==> src/rtl/mulmod_arbiter_if.sv <==
// Bundle between mulmod_arbiter, its requesters and the shared mul64/mod units.
// master is the arbiter side; slave is the requesters plus the mul64/mod instances.
interface mulmod_arbiter_if #(
    parameter int NREQ  = 4,
    parameter int GNT_W = 2
);
    // req_valid is a level held by a requester until its req_done pulse; a request
    // is accepted only when the arbiter is idle. *_enable and *_done are one-cycle
    // pulses, and a done pulse is honoured only while its unit is being waited on.
    logic [NREQ-1:0]    req_valid;
    logic [NREQ*64-1:0] req_a;
    logic [NREQ*64-1:0] req_b;
    logic [NREQ-1:0]    req_done;
    logic               req_err;
    logic [63:0]        result;
    logic               busy;
    logic [GNT_W-1:0]   grant_id;
    logic               mul64_enable;
    logic [63:0]        mul64_mul1;
    logic [63:0]        mul64_mul2;
    logic               mul64_mul1_sign;
    logic               mul64_mul2_sign;
    logic               mul64_done;
    logic [127:0]       mul64_result;
    logic               mod_enable;
    logic [127:0]       mod_input;
    logic               mod_input_sign;
    logic               mod_done;
    logic [63:0]        mod_result;
    logic [1:0]         state;  // debug view of the scheduler FSM

    modport master (
        input  req_valid, req_a, req_b, mul64_done, mul64_result, mod_done, mod_result,
        output req_done, req_err, result, busy, grant_id,
        output mul64_enable, mul64_mul1, mul64_mul2, mul64_mul1_sign, mul64_mul2_sign,
        output mod_enable, mod_input, mod_input_sign, state
    );

    modport slave (
        output req_valid, req_a, req_b, mul64_done, mul64_result, mod_done, mod_result,
        input  req_done, req_err, result, busy, grant_id,
        input  mul64_enable, mul64_mul1, mul64_mul2, mul64_mul1_sign, mul64_mul2_sign,
        input  mod_enable, mod_input, mod_input_sign, state
    );
endinterface

==> src/rtl/mulmod_arbiter.sv <==
// Round-robin scheduler sharing one mul64 and one mod unit between NREQ requesters.
// Optional MULMOD_ARB_TIMEOUT_EN aborts a job after TIMEOUT_CYC cycles without a done.
module mulmod_arbiter #(
    parameter int NREQ        = 4,
    parameter int GNT_W       = 2,
    parameter int TIMEOUT_CYC = 255
) (
    input  logic             clk,
    input  logic             rst,
    mulmod_arbiter_if.master bus
);
    localparam logic [1:0] S_IDLE = 2'd0;
    localparam logic [1:0] S_MUL  = 2'd1;
    localparam logic [1:0] S_MOD  = 2'd2;
    localparam logic [1:0] S_RESP = 2'd3;

    logic [1:0]       state_q, state_d;
    logic [GNT_W-1:0] grant_q, grant_d, last_q, last_d;
    logic [63:0]      a_q, a_d, b_q, b_d, res_q, res_d;
    logic [127:0]     prod_q, prod_d;
    logic             mul_en_q, mul_en_d, mod_en_q, mod_en_d;
    logic             timeout;

    logic             found;
    logic [GNT_W-1:0] winner;
    logic [63:0]      sel_a, sel_b;

    // First requester at or after last+1, wrapping, so every requester waits at most NREQ-1 jobs.
    always_comb begin
        found  = 1'b0;
        winner = '0;
        sel_a  = '0;
        sel_b  = '0;
        for (int off = 1; off <= NREQ; off++) begin
            automatic int idx = (int'(last_q) + off) % NREQ;
            if (!found && bus.req_valid[idx]) begin
                found  = 1'b1;
                winner = GNT_W'(idx);
                sel_a  = bus.req_a[idx*64 +: 64];
                sel_b  = bus.req_b[idx*64 +: 64];
            end
        end
    end

    always_comb begin
        state_d  = state_q;
        grant_d  = grant_q;
        last_d   = last_q;
        a_d      = a_q;
        b_d      = b_q;
        prod_d   = prod_q;
        res_d    = res_q;
        mul_en_d = 1'b0;
        mod_en_d = 1'b0;
        case (state_q)
            S_IDLE: if (found) begin
                state_d  = S_MUL;
                grant_d  = winner;
                last_d   = winner;
                a_d      = sel_a;
                b_d      = sel_b;
                mul_en_d = 1'b1;
            end
            S_MUL: if (bus.mul64_done) begin
                prod_d   = bus.mul64_result;
                state_d  = S_MOD;
                mod_en_d = 1'b1;
            end else if (timeout) begin
                res_d   = '0;
                state_d = S_RESP;
            end
            S_MOD: if (bus.mod_done) begin
                res_d   = bus.mod_result;
                state_d = S_RESP;
            end else if (timeout) begin
                res_d   = '0;
                state_d = S_RESP;
            end
            default: state_d = S_IDLE;
        endcase
    end

`ifdef MULMOD_ARB_TIMEOUT_EN
    localparam int CNT_W = $clog2(TIMEOUT_CYC + 1);
    logic [CNT_W-1:0] cnt_q;
    logic             err_q;

    // Counter restarts on every state change, so MUL and MOD each get the full budget.
    assign timeout = (cnt_q == CNT_W'(TIMEOUT_CYC - 1));

    always_ff @(posedge clk) begin
        if (rst || state_d != state_q) begin
            cnt_q <= '0;
        end else if (state_q == S_MUL || state_q == S_MOD) begin
            cnt_q <= cnt_q + 1'b1;
        end
    end

    always_ff @(posedge clk) begin
        if (rst) begin
            err_q <= 1'b0;
        end else begin
            err_q <= timeout && ((state_q == S_MUL && !bus.mul64_done) ||
                                 (state_q == S_MOD && !bus.mod_done));
        end
    end

    assign bus.req_err = err_q && (state_q == S_RESP);
`else
    assign timeout     = 1'b0;
    assign bus.req_err = 1'b0;
`endif

    always_ff @(posedge clk) begin
        if (rst) begin
            state_q  <= S_IDLE;
            grant_q  <= '0;
            last_q   <= GNT_W'(NREQ - 1);
            a_q      <= '0;
            b_q      <= '0;
            prod_q   <= '0;
            res_q    <= '0;
            mul_en_q <= 1'b0;
            mod_en_q <= 1'b0;
        end else begin
            state_q  <= state_d;
            grant_q  <= grant_d;
            last_q   <= last_d;
            a_q      <= a_d;
            b_q      <= b_d;
            prod_q   <= prod_d;
            res_q    <= res_d;
            mul_en_q <= mul_en_d;
            mod_en_q <= mod_en_d;
        end
    end

    assign bus.req_done        = (state_q == S_RESP) ? (NREQ'(1) << grant_q) : '0;
    assign bus.result          = (state_q == S_RESP) ? res_q : '0;
    assign bus.busy            = (state_q != S_IDLE);
    assign bus.grant_id        = grant_q;
    assign bus.mul64_enable    = mul_en_q;
    assign bus.mul64_mul1      = a_q;
    assign bus.mul64_mul2      = b_q;
    assign bus.mul64_mul1_sign = 1'b0;
    assign bus.mul64_mul2_sign = 1'b0;
    assign bus.mod_enable      = mod_en_q;
    assign bus.mod_input       = prod_q;
    assign bus.mod_input_sign  = 1'b0;
    assign bus.state           = state_q;
endmodule

==> src/flat_wrapper.sv <==
// flat-port wrapper written by rule: the top's interface ports become plain ports
module mulmod_arbiter_flat 
#(
    parameter int NREQ        = 4,
    parameter int GNT_W       = 2,
    parameter int TIMEOUT_CYC = 255
)
  (clk, rst, bus_req_valid, bus_req_a, bus_req_b, bus_mul64_done, bus_mul64_result, bus_mod_done, bus_mod_result, bus_req_done, bus_req_err, bus_result, bus_busy, bus_grant_id, bus_mul64_enable, bus_mul64_mul1, bus_mul64_mul2, bus_mul64_mul1_sign, bus_mul64_mul2_sign, bus_mod_enable, bus_mod_input, bus_mod_input_sign, bus_state);
  mulmod_arbiter_if #(.NREQ(NREQ), .GNT_W(GNT_W)) bus_i ();
  input  logic clk;
  input  logic rst;
  input wire logic [$bits(bus_i.req_valid)-1:0] bus_req_valid;
  input wire logic [$bits(bus_i.req_a)-1:0] bus_req_a;
  input wire logic [$bits(bus_i.req_b)-1:0] bus_req_b;
  input wire logic [$bits(bus_i.mul64_done)-1:0] bus_mul64_done;
  input wire logic [$bits(bus_i.mul64_result)-1:0] bus_mul64_result;
  input wire logic [$bits(bus_i.mod_done)-1:0] bus_mod_done;
  input wire logic [$bits(bus_i.mod_result)-1:0] bus_mod_result;
  output wire logic [$bits(bus_i.req_done)-1:0] bus_req_done;
  output wire logic [$bits(bus_i.req_err)-1:0] bus_req_err;
  output wire logic [$bits(bus_i.result)-1:0] bus_result;
  output wire logic [$bits(bus_i.busy)-1:0] bus_busy;
  output wire logic [$bits(bus_i.grant_id)-1:0] bus_grant_id;
  output wire logic [$bits(bus_i.mul64_enable)-1:0] bus_mul64_enable;
  output wire logic [$bits(bus_i.mul64_mul1)-1:0] bus_mul64_mul1;
  output wire logic [$bits(bus_i.mul64_mul2)-1:0] bus_mul64_mul2;
  output wire logic [$bits(bus_i.mul64_mul1_sign)-1:0] bus_mul64_mul1_sign;
  output wire logic [$bits(bus_i.mul64_mul2_sign)-1:0] bus_mul64_mul2_sign;
  output wire logic [$bits(bus_i.mod_enable)-1:0] bus_mod_enable;
  output wire logic [$bits(bus_i.mod_input)-1:0] bus_mod_input;
  output wire logic [$bits(bus_i.mod_input_sign)-1:0] bus_mod_input_sign;
  output wire logic [$bits(bus_i.state)-1:0] bus_state;
  assign bus_i.req_valid = bus_req_valid;
  assign bus_i.req_a = bus_req_a;
  assign bus_i.req_b = bus_req_b;
  assign bus_i.mul64_done = bus_mul64_done;
  assign bus_i.mul64_result = bus_mul64_result;
  assign bus_i.mod_done = bus_mod_done;
  assign bus_i.mod_result = bus_mod_result;
  assign bus_req_done = bus_i.req_done;
  assign bus_req_err = bus_i.req_err;
  assign bus_result = bus_i.result;
  assign bus_busy = bus_i.busy;
  assign bus_grant_id = bus_i.grant_id;
  assign bus_mul64_enable = bus_i.mul64_enable;
  assign bus_mul64_mul1 = bus_i.mul64_mul1;
  assign bus_mul64_mul2 = bus_i.mul64_mul2;
  assign bus_mul64_mul1_sign = bus_i.mul64_mul1_sign;
  assign bus_mul64_mul2_sign = bus_i.mul64_mul2_sign;
  assign bus_mod_enable = bus_i.mod_enable;
  assign bus_mod_input = bus_i.mod_input;
  assign bus_mod_input_sign = bus_i.mod_input_sign;
  assign bus_state = bus_i.state;
  mulmod_arbiter #(.NREQ(NREQ), .GNT_W(GNT_W), .TIMEOUT_CYC(TIMEOUT_CYC)) u_core (.clk(clk), .rst(rst), .bus(bus_i));
endmodule
==> config.mk <==
export PLATFORM = asap7
export DESIGN_NAME = mulmod_arbiter_flat
export DESIGN_NICKNAME = d
export VERILOG_FILES = /design/src/rtl/mulmod_arbiter_if.sv /design/src/rtl/mulmod_arbiter.sv /design/src/flat_wrapper.sv
export SDC_FILE = /design/constraint.sdc
export NUM_CORES = 1
export LEC_CHECK = 0
export BUFFER_PORTS_ARGS = -buffer_cell BUFx2_ASAP7_75t_R
export CAP_MARGIN = 25
export CORE_AREA = 1.2 1.2 34.7 34.9
export CORNER = TC
export DETAILED_ROUTE_END_ITERATION = 12
export DIE_AREA = 0 0 35.9 36.1
export HOLD_SLACK_MARGIN = 5.0
export PLACE_DENSITY = 0.63
export RECOVER_POWER = 50
export SLEW_MARGIN = 20
export SYNTH_ARGS = -nofsm -noshare
export SYNTH_HDL_FRONTEND = slang
export SYNTH_SLANG_ARGS = --single-unit
==> constraint.sdc <==
# times in ps, capacitances in fF
create_clock -name clk -period 480 [get_ports clk]
set_input_delay 24 -clock clk [delete_from_list [all_inputs] [get_ports clk]]
set_output_delay 24 -clock clk [all_outputs]
set_load 10 [all_outputs]
* Word level (Yosys, flattened, before mapping) *
Index checks and enable logic that the tools add are counted.

operators by class
  $add $sub $neg = 4
  order comparisons = 4
  equal/unequal tests = 6
  shifts and indexed selects = 9
  multiplexer cells = 37
  bitwise operators = 6
  reduce and logical (&&, ||, !) cells = 18

operator list
  cell                                                        number
  indexed part select 256 x 9 -> 64 bit                       8
  two-way mux 64 bit                                          10
  less-than comparator 3 x 4 -> 1 bit, second input constant  4
  two-way mux 1 bit                                           14
  two-way mux 2 bit                                           7
  OR reduction 2 bit                                          6
  binary-select mux 1 bit (select 2 bit)                      4
  one-hot mux 2 bit (3 select lines)                          1
  AND reduction 2 bit                                         3
  adder 2 x 1 -> 2 bit, second input constant                 2
  adder 2 bit, second input constant                          2
  bitwise AND 1 bit, first input constant                     4
  == test 2 bit, second input constant                        2
  two-way mux 4 bit                                           1
  != test 2 bit, second input constant                        2
  left shift 1 x 2 -> 4 bit, first input constant             1
  logical AND 1 bit                                           3
  logical NOT 1 bit                                           3
  AND reduction 3 bit                                         1
  == test 2 x 1 -> 1 bit, second input constant               1
  logical NOT 2 bit                                           1
  != test 2 x 1 -> 1 bit, second input constant               1
  inverter 1 bit                                              2
  nonzero test 2 bit                                          1

storage, ports and cells
  bits in registers = 328
  bits of input ports = 712
  output and inout bits = 335
  logic and storage cells = 93

* Depth between registers and ports, before layout *
Gate-level depths: netlist of run 1.

  word-level depth = 18
  mapped depth = 11
  mapped depth without buffers = 6

* Least setup slack after synthesis of run 1 *
No wires, ideal clock.

  kind = reg2reg
  start = register u_core.state_q[1] (netlist: u_core.bus.state[1])
  end = register u_core.prod_q[37] (netlist: u_core.bus.mod_input[37])
  library setup time = 20.1 ps
  data arrival time = 302.8 ps
  required time = 459.9 ps
  setup slack = 157.1 ps
  cell stages (with the launch flop) = 9
  buffers on the path = 4
  period minus slack after synthesis = 322.9 ps
  path through = DFFHQNx1 > BUFx2 > INVx1 > OR3x1 > BUFx2 > BUFx2 > BUFx2 > NAND2x1 > OA211x2

between the ends
  word-level cells in the longest chain between the ends = 2

RTL lines
  element                               RTL line               text
  start: declaration                    mulmod_arbiter.sv:17   logic [1:0] state_q, state_d;
  start signal: assignment              mulmod_arbiter.sv:126  state_q <= state_d;
  == test 2 x 1 -> 1 bit                mulmod_arbiter.sv:55   case (state_q)
  AND reduction 2 bit (no source line)  -
  end signal: assignment                mulmod_arbiter.sv:131  prod_q <= prod_d;
  end: declaration                      mulmod_arbiter.sv:20   logic [127:0] prod_q, prod_d;

No other way between the ends.
A chain may end at the register's enable or synchronous reset.

* Final worst setup path of run 1 *
  start = register u_core.last_q[1]
  end = register u_core.a_q[20] (netlist: u_core.bus.mul64_mul1[20])

between the ends
  word-level cells in the longest chain between the ends = 15
  elaborated cells on any way between the ends = 43
  classes of those cells = add/sub: 4; shift: 4; mux: 20; bitwise: 4; reduce/logical: 11

RTL lines
  element                                                        RTL line               text
  start: declaration                                             mulmod_arbiter.sv:18   logic [GNT_W-1:0] grant_q, grant_d, last_q, last_d;
  start signal: assignment                                       mulmod_arbiter.sv:118  last_q <= GNT_W'(NREQ - 1);
  start signal: assignment                                       mulmod_arbiter.sv:128  last_q <= last_d;
  branches (longest 15 deep; another with adder 2 x 1 -> 2 bit)  -
  end signal: assignment                                         mulmod_arbiter.sv:119  a_q <= '0;
  end signal: assignment                                         mulmod_arbiter.sv:129  a_q <= a_d;
  end: declaration                                               mulmod_arbiter.sv:19   logic [63:0] a_q, a_d, b_q, b_d, res_q, res_d;

Parallel ways; which one is timed is not known. The select of a mux whose other input is x is not followed.

==> out/metrics.csv, run 1 <==
metric,value,unit
largest net degree at the start of global routing,139,
worst-skew pair later-pin latency,98,ps
Die Ht,36.1,um
Fillers,5644,
CTS Root Buffer Type,BUFx8,
Final Max Tran Viols,35,
Synth Cell Area,414,um^2
core area,1120,um^2
Port Buffers,1042,
"FF+latch count, synth",328,
synth warn,1,
sequential share of the synthesized area,0.231,
Power Density,6620,nW/um^2
dpl cells,4673,
via count,44500,
Crit Path Class,reg -> reg,
RD Place Congestion,0.638,
Top delay family on crit path,buffers and inverters,
htree depth,1,
Final HPWL DP,11300,um
crit-path cells,BUFx6f -> BUFx24 -> OA211x2 -> INVx1 -> OA211x2 -> AOI211x1 -> BUFx2 -> AOI211x1 -> BUFx2,
chip width,35.9,um
hold depth,4,
post-route design area,569,um^2
CTS Buffer Depth,3,
dpl cell area,477,um^2
Top Ports,1047,
Synth async-reset ratio,0,
vias per std cell,7.66,
WP data required,562,ps
status,"finished, violations left",
wire length after detailed routing,16400,um
DR DRC count,0,
Final Non-Filler Cells,5811,
skew final,9.63,ps
setup ws final,-6.62,ps
clock slew at reported path FFs,18,ps
violated checks,"max-slew violations, negative setup slack",
depth of the most critical reg-to-reg path,9,
clock group share of total power,0.200,
combinational share of power,0.531,
Detailed Route Iter0 Violations,1484,
die area,1300,um^2
CP startpoint kind,register,
CTS tree,done,
CP peak stage delay,102,ps
Rel. slew slack,-0.0864,
P_int,2.26,mW
Reg power frac,0.270,
vias in the first global route,39200,
hold worst-path end,u_core.bus.grant_id[0]$_SDFFE_PP0P_,
Net Sw Frac,0.398,
fmax,2050,MHz
syn_area_per_cell,0.114,um^2
Final Setup Violations,8,
CP Max Fanout,68,
1st-pass router iterations,5,
WP data arrival,569,ps
total track usage,0.141,
maximum vdd drop,3.28,mV
post-synth cell types,34,
Reg-to-Reg End,u_core.bus.mul64_mul1[20]$_SDFFE_PP0P_,
Reg-to-Reg Start,u_core.last_q[1]$_SDFFE_PP1P_,
Leak,518,nW
Routed WL per cell,2.82,um
post-route ant nets,0,
slowest CP cell,DFFHQNx3,
Sw Pwr,1.50,mW
maxcap violations,0,
layout cell share with drive strength beyond 1,0.588,
Worst-Margin Slew,348,ps
Post-Place Setup Slack,77.8,ps
Ant. Diodes,0,
worst hold path type,in -> reg,
gr ovfl total,0,
Post-synth top flop,DFFHQNx1,
Buf/Inv on CP,5,
Syn Inst Count,3642,
Final period util,1.01,
hold_sp,bus_req_valid[2],
Area Growth Syn to Fin,37.3,%
critical path depth,9,
placement row count,124,
initial core utilization,0.370,
Num CTS Buffers,22,
final hold violation count,0,
flop2flop setup slack,-7,ps
first-pass GRT wire length,23000,um
unrepaired setup endpoints after global routing,false,
Tmin final,487,ps
NumNets Final,6196,
clock net sink count,328,
Critical Path Sink Type,register,
==> layer usage <==
| layer | global-route usage | wire (um) |
|---|---|---|
| M7 | 0 | 0 |
| M4 | 0.0590 | 2610 |
| M5 | 0.0589 | 1140 |
| M2 | 0.298 | 5150 |
| M3 | 0.274 | 7470 |
| M6 | 0.00140 | 16 |
==> cell usage in the layout (no fill, tap or decap), types with 2 or more instances in the layout <==
cell type,instances
BUFx2,2141
AO21x1,395
AND2x2,393
INVx1,389
OA211x2,388
NAND2x1,328
DFFHQNx1,326
AO221x1,248
NOR2x1,148
OR2x2,132
AOI211x1,122
AO22x1,77
AOI21x1,69
OAI21x1,69
AO32x1,69
AO22x2,42
BUFx3,42
BUFx6f,24
BUFx16f,22
AND3x1,11
AO222x2,8
OA21x2,7
BUFx24,6
BUFx10,6
OR3x1,5
TIELOx1,4
OR4x1,3
BUFx8,3
INVx5,3
BUFx4f,3
INVx3,2
INVx8,2
DFFHQNx3,2
==> worst max-delay path by stage <==
stage / start / end / slack [ps]
floorplan: u_core.bus.state[1]$_SDFFE_PP0P_ / u_core.bus.mod_input[37]$_SDFFE_PP0P_ / 157
global placement: u_core.last_q[0]$_SDFFE_PP1P_ / u_core.bus.mul64_mul1[31]$_SDFFE_PP0P_ / 78
detailed placement: u_core.last_q[0]$_SDFFE_PP1P_ / u_core.bus.mul64_mul1[30]$_SDFFE_PP0P_ / 78
CTS: u_core.last_q[0]$_SDFFE_PP1P_ / u_core.bus.mul64_mul1[50]$_SDFFE_PP0P_ / 25
global route: u_core.last_q[1]$_SDFFE_PP1P_ / u_core.bus.mul64_mul1[20]$_SDFFE_PP0P_ / 5
finish: u_core.last_q[1]$_SDFFE_PP1P_ / u_core.bus.mul64_mul1[20]$_SDFFE_PP0P_ / -7
==> final cells by class <==
| class | instances | area [um^2] | share of cell area |
|---|---|---|---|
| clock buffers | 33 | 9.03 | 0.0159 |
| clock inverters | 7 | 1.02 | 0.00179 |
| inverters | 394 | 17.6 | 0.0309 |
| multi-input cells | 2520 | 270 | 0.475 |
| flip-flops and latches | 328 | 95.7 | 0.168 |
| well taps | 311 | 9.07 | 0.0159 |
| tie cells | 4 | 0.175 | 0.000308 |
| repair buffers | 2214 | 166 | 0.292 |
==> state kept, by name, indices dropped and copies added, names as in the netlist <==
signal,count
u_core.bus.mul64_mul2,64
u_core.bus.state,2
u_core.bus.grant_id,2
u_core.last_q,2
u_core.res_q,64
u_core.bus.mod_enable,1
u_core.bus.mul64_mul1,64
u_core.bus.mul64_enable,1
u_core.bus.mod_input,128
==> tightest hold or removal path, stage by stage <==
cell and delay (ps):
BUFx2 25, OA211x2 31, OA21x2 23, AOI211x1 12
==> cell usage after synthesis, types with 2 or more instances <==
cell type,count,area share
BUFx3,26,0.0055
INVx1,390,0.041
AO221x1,248,0.087
AO22x1,78,0.025
OR3x1,5,0.0011
AO22x2,41,0.014
BUFx12f,5,0.0032
OA211x2,388,0.11
NOR2x1,148,0.031
OR4x1,3,0.00074
INVx2,2,0.00028
AOI21x1,69,0.019
OAI21x1,69,0.019
AO32x1,70,0.020
AOI211x1,122,0.052
OA21x2,7,0.0017
BUFx2,355,0.062
OR2x2,132,0.028
AO222x2,8,0.0034
NAND2x1,328,0.069
DFFHQNx1,328,0.23
BUFx4f,6,0.0017
BUFx6f,7,0.0025
AND3x1,11,0.0023
AND2x2,393,0.083
AO21x1,395,0.083
==> power groups by stage <==
stage	clock, mW	combinational, mW	sequential (mW)
6_report	0.752	2.00	1.01
5_1_grt	0.781	2.07	1.02
4_1_cts	0.754	1.92	1.01
3_5_place_dp	0	1.70	1.04
3_3_place_gp	0	1.69	1.04
2_1_floorplan	0	1.40	1.02
==> cell families after synthesis <==
logic type             Yosys count  share of synthesized area
other                            1                   0.000106
AOI/OAI and AO/OA             1496                      0.435
and+or+nand+nor               1024                      0.217
buffers and inverters          793                      0.117
DFF                            328                      0.231
==> stage by stage <==
stage           util  setup TNS (ps)  hold slack (ps)  total power [mW]
2_1_floorplan      -               0             43.4              2.43
3_3_place_gp   0.426               0             58.5              2.73
3_5_place_dp   0.426               0             58.1              2.74
4_1_cts        0.497               0            -12.8              3.69
5_1_grt        0.508               0             4.63              3.87
6_report       0.508           -31.7             7.72              3.76
==> repair_timing <==
| item | CTS | global route |
|---|---|---|
| hold endpoints to repair | 324 | 102 |
| gates resized for setup | 0 | 0 |
| setup endpoints to repair | 0 | 5 |
| setup buffers | 0 | 2 |
| hold buffers | 945 | 146 |
Power figures use the tool's default switching activity.
==> inputs of run 2 (changes only) <==
- SETUP_SLACK_MARGIN: unset -> 30.0
==> out/metrics.csv, run 2 (synthesis results as in run 1) <==
metric,value,unit
maxcap violations,0,
placement row count,124,
vias in the first global route,39100,
Hold WS,7.52,ps
skew final,10.2,ps
flop2flop setup slack,33,ps
Final period util,0.931,
most frequent cells in the layout,"2155 x BUFx2, 395 x AO21x1, 392 x AND2x2",
Reg-to-Reg End,u_core.bus.mul64_mul1[20]$_SDFFE_PP0P_,
Num CTS Buffers,22,
total track usage,0.141,
status,completed,
CTS Root Buffer Type,BUFx8,
setup_tns,0,ps
post-route ant nets,0,
Critical Path Sink Type,register,
largest net degree at the start of global routing,139,
max FFs per register,128,
via count,44900,
Top delay family on crit path,buffers and inverters,
maximum vdd drop,3.26,mV
wire length after detailed routing,16400,um
RD Place Congestion,0.638,
depth of the most critical reg-to-reg path,10,
Rel. slew slack,0.0285,
die area,1300,um^2
hold_sp,bus_req_valid[2],
Reg-to-Reg Start,u_core.last_q[0]$_SDFFE_PP1P_,
htree depth,1,
initial core utilization,0.370,
chip width,35.9,um
slowest CP cell,DFFHQNx3,
Tmin final,447,ps
worst-skew pair later-pin latency,98,ps
combinational share of power,0.532,
clock group share of total power,0.200,
WP data arrival,537,ps
hold worst-path end,u_core.bus.grant_id[0]$_SDFFE_PP0P_,
gr ovfl total,0,
1st-pass router iterations,5,
"commonest non-fill, non-tap cell in the layout",BUFx2,
Sw Pwr,1.50,mW
Power Density,6610,nW/um^2
CP peak stage delay,87,ps
Top Ports,1047,
core area,1120,um^2
vias per std cell,7.70,
Die Ht,36.1,um
first-pass GRT wire length,23000,um
NumNets Final,6215,
Crit Path Class,reg -> reg,
Net Sw Frac,0.399,
hold depth,4,
Area Growth Syn to Fin,37.8,%
critical path depth,10,
layout cell share with drive strength beyond 1,0.589,
Port Buffers,1042,
final hold violation count,0,
worst hold path type,in -> reg,
Detailed Route Iter0 Violations,1408,
CP startpoint kind,register,
Reg power frac,0.268,
Fillers,5623,
WP data required,570,ps
Final Util,0.510,
fmax,2240,MHz
Final Max Tran Viols,0,
Final Setup Violations,0,
CTS Buffer Depth,3,
clock slew at reported path FFs,19,ps
Final HPWL DP,11300,um
CP Max Fanout,67,
P_int,2.27,mW
DR DRC count,0,
crit-path cells,INVx13 -> BUFx6f -> BUFx24 -> AO21x1 -> OR2x2 -> OA211x2 -> AOI211x1 -> BUFx2 -> AOI211x1 -> BUFx2,
CTS tree,done,
clock net sink count,328,
Leak,521,nW
Routed WL per cell,2.82,um
Ant. Diodes,0,
Buf/Inv on CP,5,
unrepaired setup endpoints after global routing,false,
Worst-Margin Slew,311,ps
-- run 2: how the worst max path moves through the flow --
stage / start / to / slack [ps]
after CTS: u_core.last_q[0]$_SDFFE_PP1P_ / u_core.bus.mul64_mul1[60]$_SDFFE_PP0P_ / 32
after global placement: u_core.last_q[0]$_SDFFE_PP1P_ / u_core.bus.mul64_mul1[31]$_SDFFE_PP0P_ / 78
after global routing: u_core.last_q[0]$_SDFFE_PP1P_ / u_core.bus.mul64_mul1[20]$_SDFFE_PP0P_ / 24
after floorplan: u_core.bus.state[1]$_SDFFE_PP0P_ / u_core.bus.mod_input[37]$_SDFFE_PP0P_ / 157
after detailed placement: u_core.last_q[0]$_SDFFE_PP1P_ / u_core.bus.mul64_mul1[30]$_SDFFE_PP0P_ / 78
final: u_core.last_q[0]$_SDFFE_PP1P_ / u_core.bus.mul64_mul1[20]$_SDFFE_PP0P_ / 33
-- run 2: worst register-to-register path, delay by kind of cell, from the launching register on --
| family | cells | stage delay, ps |
|---|---|---|
| buffers and inverters | 5 | 214 |
| AO/OA/AOI/OAI | 4 | 114 |
| flip-flops | 1 | 87 |
| AND/OR/NAND/NOR | 1 | 24 |
-- run 2: final cells by class --
cell class | count | area (um^2) | share of cell area
clock buffers | 33 | 9.03 | 0.0158
clock inverters | 7 | 1.02 | 0.00179
inverters | 394 | 17.6 | 0.0308
multi-input cells | 2520 | 270 | 0.473
flip-flops and latches | 328 | 95.7 | 0.168
well taps | 311 | 9.07 | 0.0159
tie cells | 4 | 0.175 | 0.000307
repair buffers | 2233 | 168 | 0.294
-- run 2: metrics by stage --
stage	std cells	area (um^2)	total power, mW	setup WS [ps]
global placement	4673	477	2.73	78.0
CTS	5659	556	3.69	31.8
detailed placement	4673	477	2.74	77.8
global route	5830	571	3.87	24.1
finish	5830	571	3.77	33.0
floorplan	3645	414	2.43	157
-- run 2: layer usage --
| layer | global-route usage | routed length [um] | share of wire |
|---|---|---|---|
| M5 | 0.0592 | 1160 | 0.070 |
| M2 | 0.299 | 5130 | 0.31 |
| M4 | 0.0585 | 2660 | 0.16 |
| M3 | 0.274 | 7460 | 0.45 |
| M7 | 0 | 0 | 0 |
| M6 | 0.00140 | 18 | 0.0011 |
-- run 2: power by group through the flow --
stage	Clock (mW)	Combinational [mW]	Sequential [mW]
final	0.753	2.01	1.01
after global routing	0.781	2.08	1.01
after detailed placement	0	1.70	1.04
after global placement	0	1.69	1.04
after CTS	0.754	1.92	1.01
after floorplan	0	1.40	1.02
-- run 2: repair_timing --
action                                 in CTS  in global routing
setup buffers                               0                  5
endpoints found under the hold margin     324                120
hold buffers                              946                160
resized for setup                           0                  3
setup endpoints to repair                   0                 49
